$ cat config.mk
export PLATFORM = ihp-sg13g2
export DESIGN_NAME = regfile_wb_scheduler
export DESIGN_NICKNAME = d
export VERILOG_FILES = /design/src/rtl/regfile_pkg.sv /design/src/rtl/wb_rr_arbiter.sv /design/src/rtl/regfile_wb_scheduler.sv
export SDC_FILE = /design/constraint.sdc
export NUM_CORES = 1
export LEC_CHECK = 0
export ABC_CLOCK_PERIOD_IN_PS = 3400
export BUFFER_PORTS_ARGS = -buffer_cell sg13g2_buf_2
export CELL_PAD_IN_SITES_DETAIL_PLACEMENT = 0
export CELL_PAD_IN_SITES_GLOBAL_PLACEMENT = 1
export CORE_MARGIN = 22
export CORE_UTILIZATION = 44
export CTS_CLUSTER_SIZE = 5
export DETAILED_ROUTE_END_ITERATION = 6
export GPL_ROUTABILITY_DRIVEN = 0
export PLACE_DENSITY = 0.95
export SYNTH_ARGS = -nofsm -noshare
export SYNTH_HDL_FRONTEND = slang
export SYNTH_HIERARCHICAL = 1
export SYNTH_SLANG_ARGS = --single-unit
$ cat constraint.sdc
create_clock -name clock -period 3.4 [get_ports clock]
set_input_delay 0.68 -clock clock [delete_from_list [all_inputs] [get_ports clock]]
set_output_delay 0.68 -clock clock [all_outputs]
set_load 0.005 [all_outputs]
$ cat src/rtl/regfile_pkg.sv
// Shared sizes, the hard-wired zero register and writeback source ids for the
// register bank write-port scheduler.
package regfile_pkg;

  localparam int NUM_REGS = 32;
  localparam int ADDR_W   = 5;
  localparam int DATA_W   = 32;

  localparam logic [ADDR_W-1:0] ZERO_REG = '0;

  typedef enum logic {
    SRC_ALU = 1'b0,
    SRC_MEM = 1'b1
  } wb_src_e;

endpackage

$ cat src/rtl/wb_rr_arbiter.sv
// Two-way round-robin grant between the ALU and load writeback sources.
// The pointer only moves when both sources contend.
module wb_rr_arbiter
  import regfile_pkg::*;
(
  input  logic clock,
  input  logic reset,
  input  logic alu_valid,
  input  logic mem_valid,
  output logic alu_grant,
  output logic mem_grant
);

  wb_src_e ptr;

  always_comb begin
    alu_grant = ~reset & alu_valid & (~mem_valid | (ptr == SRC_ALU));
    mem_grant = ~reset & mem_valid & (~alu_valid | (ptr == SRC_MEM));
  end

  always_ff @(posedge clock) begin
    if (reset) begin
      ptr <= SRC_ALU;
    end else if (alu_valid & mem_valid) begin
      ptr <= (ptr == SRC_ALU) ? SRC_MEM : SRC_ALU;
    end
  end

endmodule

$ cat src/rtl/regfile_wb_scheduler.sv
// Register bank write-port owner: arbitrates ALU/load writebacks onto a
// registered write port and tracks pending destinations to stall issue.
module regfile_wb_scheduler
  import regfile_pkg::*;
(
  input  logic                clock,
  input  logic                reset,
  input  logic                alu_valid,
  output logic                alu_ready,
  input  logic [ADDR_W-1:0]   alu_addr,
  input  logic [DATA_W-1:0]   alu_data,
  input  logic                mem_valid,
  output logic                mem_ready,
  input  logic [ADDR_W-1:0]   mem_addr,
  input  logic [DATA_W-1:0]   mem_data,
  output logic                enc,
  output logic [ADDR_W-1:0]   addrc,
  output logic [DATA_W-1:0]   datac,
  input  logic                iss_valid,
  input  logic [ADDR_W-1:0]   iss_rs,
  input  logic [ADDR_W-1:0]   iss_rt,
  input  logic [ADDR_W-1:0]   iss_rd,
  input  logic                iss_we,
  output logic                stall,
  output logic [NUM_REGS-1:0] pending
);

  logic                alu_grant;
  logic                mem_grant;
  logic                xfer;
  logic [ADDR_W-1:0]   xfer_addr;
  logic [DATA_W-1:0]   xfer_data;
  logic                haz_rs;
  logic                haz_rt;
  logic                haz_rd;
  logic                issue_set;
  logic [NUM_REGS-1:0] pending_nxt;

  wb_rr_arbiter u_arb (
    .clock     (clock),
    .reset     (reset),
    .alu_valid (alu_valid),
    .mem_valid (mem_valid),
    .alu_grant (alu_grant),
    .mem_grant (mem_grant)
  );

  assign alu_ready = alu_grant;
  assign mem_ready = mem_grant;

  always_comb begin
    xfer      = alu_grant | mem_grant;
    xfer_addr = mem_grant ? mem_addr : alu_addr;
    xfer_data = mem_grant ? mem_data : alu_data;
  end

  // Hazards look only at the scoreboard, never at in-flight valids.
  always_comb begin
    haz_rs    = (iss_rs != ZERO_REG) & pending[iss_rs];
    haz_rt    = (iss_rt != ZERO_REG) & pending[iss_rt];
    haz_rd    = iss_we & (iss_rd != ZERO_REG) & pending[iss_rd];
    stall     = iss_valid & (haz_rs | haz_rt | haz_rd);
    issue_set = iss_valid & ~stall & iss_we & (iss_rd != ZERO_REG);
  end

  // Clear is applied before set so a same-edge set of the same register wins.
  always_comb begin
    pending_nxt = pending;
    if (enc) begin
      pending_nxt[addrc] = 1'b0;
    end
    if (issue_set) begin
      pending_nxt[iss_rd] = 1'b1;
    end
    pending_nxt[0] = 1'b0;
  end

  always_ff @(posedge clock) begin
    if (reset) begin
      enc     <= 1'b0;
      addrc   <= '0;
      datac   <= '0;
      pending <= '0;
    end else begin
      enc     <= xfer & (xfer_addr != ZERO_REG);
      pending <= pending_nxt;
      if (xfer) begin
        addrc <= xfer_addr;
        datac <= xfer_data;
      end
    end
  end

endmodule

**Word-level counts from Yosys, hierarchy flattened**

Index checks and enable logic that the tools add are counted.
Widths: inputs -> output; s select.

- Register bits: 71
- Latch bits: 0
- Bits in writable memories: 0
- ROM bits: 0
- Input port bits: 95
- Output and inout port bits: 73
- Logic and storage cells: 60
- Memories: 0

- Add/sub/neg operators: 0
- Multipliers: 0
- Div/mod/pow operators: 0
- $lt $le $gt $ge: 6
- Equal/unequal tests: 0
- Shifts and indexed selects: 0
- Muxes and demuxes: 15
- Bitwise gates (word level): 27
- Reduce and logical (&&, ||, !) cells: 6

Operator list:

| kind | number |
|---|---|
| $mux 32 | 3 |
| $and 32x32->32 | 1 |
| $not 32->32 | 1 |
| $or 32x32->32 | 1 |
| $lt 5x6->1 const B | 4 |
| $reduce_bool 5->1 | 4 |
| $bmux 1 s5 | 3 |
| $and 1x1->1 | 14 |
| $demux 1 s5 | 2 |
| $ge 5x1->1 const B | 2 |
| $mux 1 | 6 |
| $mux 5 | 1 |
| $not 1->1 | 5 |
| $or 1x1->1 | 5 |
| $logic_and 1x1->1 | 2 |

**Longest topological paths before layout**

- Depth after elaboration: 11
- Gate-level depth with buffers: 9
- Gate-level depth less buffers: 6

**By module**

Netlist, hierarchy kept.

Modules (own cells, without submodules):

| module | times used | cells each | area each (sq um) | sequential area each (sq um) |
|---|---|---|---|---|
| regfile_wb_scheduler | 1 | 591 | 8636.5 | 3380.2 |
| wb_rr_arbiter | 1 | 11 | 143.3 | 49.0 |

**Worst setup path before layout**

No wires, ideal clock.

- Path type: in2out
- Start point: in iss_rd[1]
- End point: out stall
- Data arrival time: 1.667 ns
- Data required time: 2.720 ns
- Path slack: 1.053 ns
- Cell stages on the path: 9
- Buffers on the path: 3
- Path through: buf_16 > buf_16 > mux4_1 > nor2_1 > nor4_1 > nor4_2 > buf_8 > nand2b_1 > a21oi_1

- Cells in the longest elaborated chain, start to end: 5
- Elaborated cells on any way between the ends: 7
- Classes of those cells: mux: 2; bitwise: 4; reduce/logical: 1

RTL lines:

| element | RTL line | RTL |
|---|---|---|
| start: declaration | regfile_wb_scheduler.sv:22 | `input logic [ADDR_W-1:0] iss_rd,` |
| $bmux 1 s5 or $reduce_bool 5->1 (tied branches) | regfile_wb_scheduler.sv:61 | `haz_rd = iss_we & (iss_rd != ZERO_REG) & pending[iss_rd];` |
| $mux 1 (not written as such) or $and 1x1->1 (tied branches) | regfile_wb_scheduler.sv:61 |  |
| $and 1x1->1 (*) | regfile_wb_scheduler.sv:61 |  |
| $or 1x1->1 (*) | regfile_wb_scheduler.sv:62 | `stall = iss_valid & (haz_rs \| haz_rt \| haz_rd);` |
| $and 1x1->1 (*) | regfile_wb_scheduler.sv:62 |  |
| end: declaration | regfile_wb_scheduler.sv:24 | `output logic stall,` |

Every way passes the cells marked *; elsewhere a longest branch is shown, timed or not. The select of a mux whose other input is x is not followed.

**Final worst setup path**

Same ends and word-level chain as after synthesis.

==> key figures <==
Global routing
  • Pin count of the biggest net entering global routing: 17
  • First-pass GRT wire length: 36950 microns
  • Total GRT Usage: 0.09758
  • Initial antenna violation count: 0
  • Vias in the first global route: 5203
  • Grt ovf: 0

Timing
  • Max Transition Viols Final: 0
  • Max-fanout violation count: 1
  • Final hold vios: 0
  • Final period utilization: 0.7625
  • Tightest Pin Transition: 0.5406 ns
  • RSZ-0062 raised after global routing: false
  • Worst Skew: 0.006193 ns
  • Max transition margin: 0.7844
  • Setup violators final: 0
  • Max frequency: ~0.39 GHz
  • Setup TNS: 0 ns
  • Crit path time final: 2.593 ns
  • Final setup margin: 0.8074 ns

Routing
  • Initial DRC Count: 361
  • Avg WL per Cell: ~29 microns
  • Top routing layer used: Metal4
  • DRC violations left: 0
  • Vias per cell: 6.062
  • WL final: 24920 microns
  • Via count: 5268
  • Antenna Nets Post-Route: 0
  • Initial DRT Pass Iterations: 7
  • Metal2 Wirelength: 12260 microns
  • DR WL Metal4: 1480 microns
  • Metal3 wire length: 11180 microns

Clock network
  • Clk buf depth: 2
  • Root buf cell: buf_8
  • CTS tree: done
  • Postcts setup bufs: 0
  • Clock transition at path regs: 0.03 ns
  • Worst skew pair latency: 0.30 ns
  • H-tree levels: 4
  • Clock Sink Count: 70
  • Post_cts resized: 0
  • Hold buffer count at cts: 0
  • CTS Buf Count: 17

Hold path
  • Worst Hold Class: reg2reg

Synthesis
  • Top cells by area, synth: dfrbpq_1 39%, a21oi_1 8.1%, o21ai_1 7.0%
  • Sequential area share after synthesis: 0.3906
  • Largest area contributor in the synthesized netlist: dfrbpq_1
  • Synth cell types: 35
  • Area of the mapped netlist: 0.008780 sq mm
  • YS warnings: 4
  • Syn_area_per_cell: roughly 15 sq um
  • Share of the synthesized area in the top cell type: 0.3906
  • Top cells by count, synth: 78 x a21oi_1, 70 x dfrbpq_1, 68 x o21ai_1
  • Post-Syn Instances: 602
  • Count leader, synth: a21oi_1
  • Top FF cell, synth: dfrbpq_1
  • Seq cells post-synth: 70

Power and ir drop
  • PD cells: 213.4 mW/mm^2
  • Leakage: 0.5806 uW
  • VDD IR-drop max: between 3000 and 4000 uV

Run
  • Maxcap violations: 0

Worst setup path
  • Crit path kind: in2out
  • CP max FO: 7
  • Worst Path Arrival: 1.91 ns
  • R2R Setup Slk: roughly 1.7 ns
  • Critical path launch point: iss_rd[1]
  • Worst r2r src: pending[10]$_SDFF_PP0_
  • Worst Setup EP: stall
  • Worst setup EP type: output pin
  • WP data required: 2.72 ns
  • R2r endpoint: pending[16]$_SDFF_PP0_
  • CP startpoint kind: input port
  • Reg2reg path depth: 8

Floorplanning
  • Tap Count: 0
  • Initial core utilization: 0.4448
  • Core Area: 0.01974 sq mm
  • Boundary pin count: 168
  • Die Ht: 185.3 microns
  • Die width: 185.3 microns
  • Row Count: 37
  • Die area: 0.03432 sq mm

Final layout
  • Net count, final: 956
  • Layout area overhead: 30.36%
  • Ratio of cells with drive above 1 in the final layout: 0.2267
  • Antenna cells: 0

Run status
  • Failing checks: fanout limit
  • Status: finished, violations left

Place
  • Dpl hpwl: 20280 microns
  • Input/output buffers: 166
  • Pre-CTS setup slack: approximately 0.83 ns
==> cells in the final DEF (no fill, tap or decap), types with 4 or more instances in the layout <==
| cell type | count |
|---|---|
| nor2b_1 | 41 |
| nand4_1 | 17 |
| and2_1 | 6 |
| tiehi | 70 |
| nor4_1 | 6 |
| buf_1 | 59 |
| o21ai_1 | 68 |
| mux4_1 | 11 |
| nand3_1 | 20 |
| inv_1 | 19 |
| nand2_1 | 54 |
| mux2_2 | 6 |
| a221oi_1 | 4 |
| buf_16 | 16 |
| nand2b_1 | 50 |
| mux2_1 | 16 |
| nor2_1 | 56 |
| nor3_1 | 17 |
| a21oi_1 | 78 |
| dfrbpq_1 | 70 |
| buf_2 | 166 |
==> registers in the layout, indices dropped and copies added (netlist names) <==
name	count
pending	31
datac	32
addrc	5
enc	1
u_arb/ptr	1
==> worst max-delay path, stage by stage <==
cell	delay, ns
buf_2	0.10
buf_1	0.24
mux2_2	0.23
a221oi_1	0.17
nor4_1	0.09
nor4_2	0.15
nand2b_1	0.11
a21oi_1	0.06
buf_2	0.09
==> cell type report <==
type	instances	area (sq um)
clock buffers	17	749.3
clock inverters	10	54.43
repair buffers	225	1934
inverters	9	48.99
flip-flops and latches	70	3429
multi-input cells	467	4714
fillers	1119	8292
tie cells	71	515.3
==> per-layer routing <==
metal	vias up	track usage
Metal5	-	0
Metal1	2608	-
Metal3	231	0.1485
Metal2	2429	0.2470
Metal4	0	0.007320
==> through the flow <==
step                      hold slack, ns  area (sq um)  utilization  cells  power, uW
final                             0.3827         11450       0.5799    869       2443
after CTS                         0.3813         11450       0.5799    869       2457
after floorplan                   0.3561          9273            -    670       1337
after detailed placement          0.3727         10640       0.5392    842       1433
after global routing              0.4052         11450       0.5799    869       2521
after global placement            0.3665         10640       0.5392    842       1424
==> worst min-delay path by stage <==
stage                                   to                    from  slack [ns]  cells after the start
finish              datac[26]$_SDFFE_PP0P_  datac[26]$_SDFFE_PP0P_        0.38                      4
global route        datac[26]$_SDFFE_PP0P_  datac[26]$_SDFFE_PP0P_        0.41                      4
CTS                 datac[26]$_SDFFE_PP0P_  datac[26]$_SDFFE_PP0P_        0.38                      4
detailed placement  datac[26]$_SDFFE_PP0P_  datac[26]$_SDFFE_PP0P_        0.37                      4
global placement    datac[26]$_SDFFE_PP0P_  datac[26]$_SDFFE_PP0P_        0.37                      4
floorplan           u_arb/ptr$_SDFFE_PP0P_  u_arb/ptr$_SDFFE_PP0P_        0.36                      2
==> logic make-up after synthesis <==
family,synth area share
AO/OA/AOI/OAI,0.1616
buffers and inverters,0.07006
flip-flops,0.3906
multiplexers,0.09444
other,0.002480
AND/OR/NAND/NOR,0.2808
==> where the power goes <==
group / switching (uW) / internal, uW
Clock: 302 / 712
Sequential: 15.4 / 1150
Combinational: 140 / 119
No activity file was read; power rests on OpenSTA's default activity.
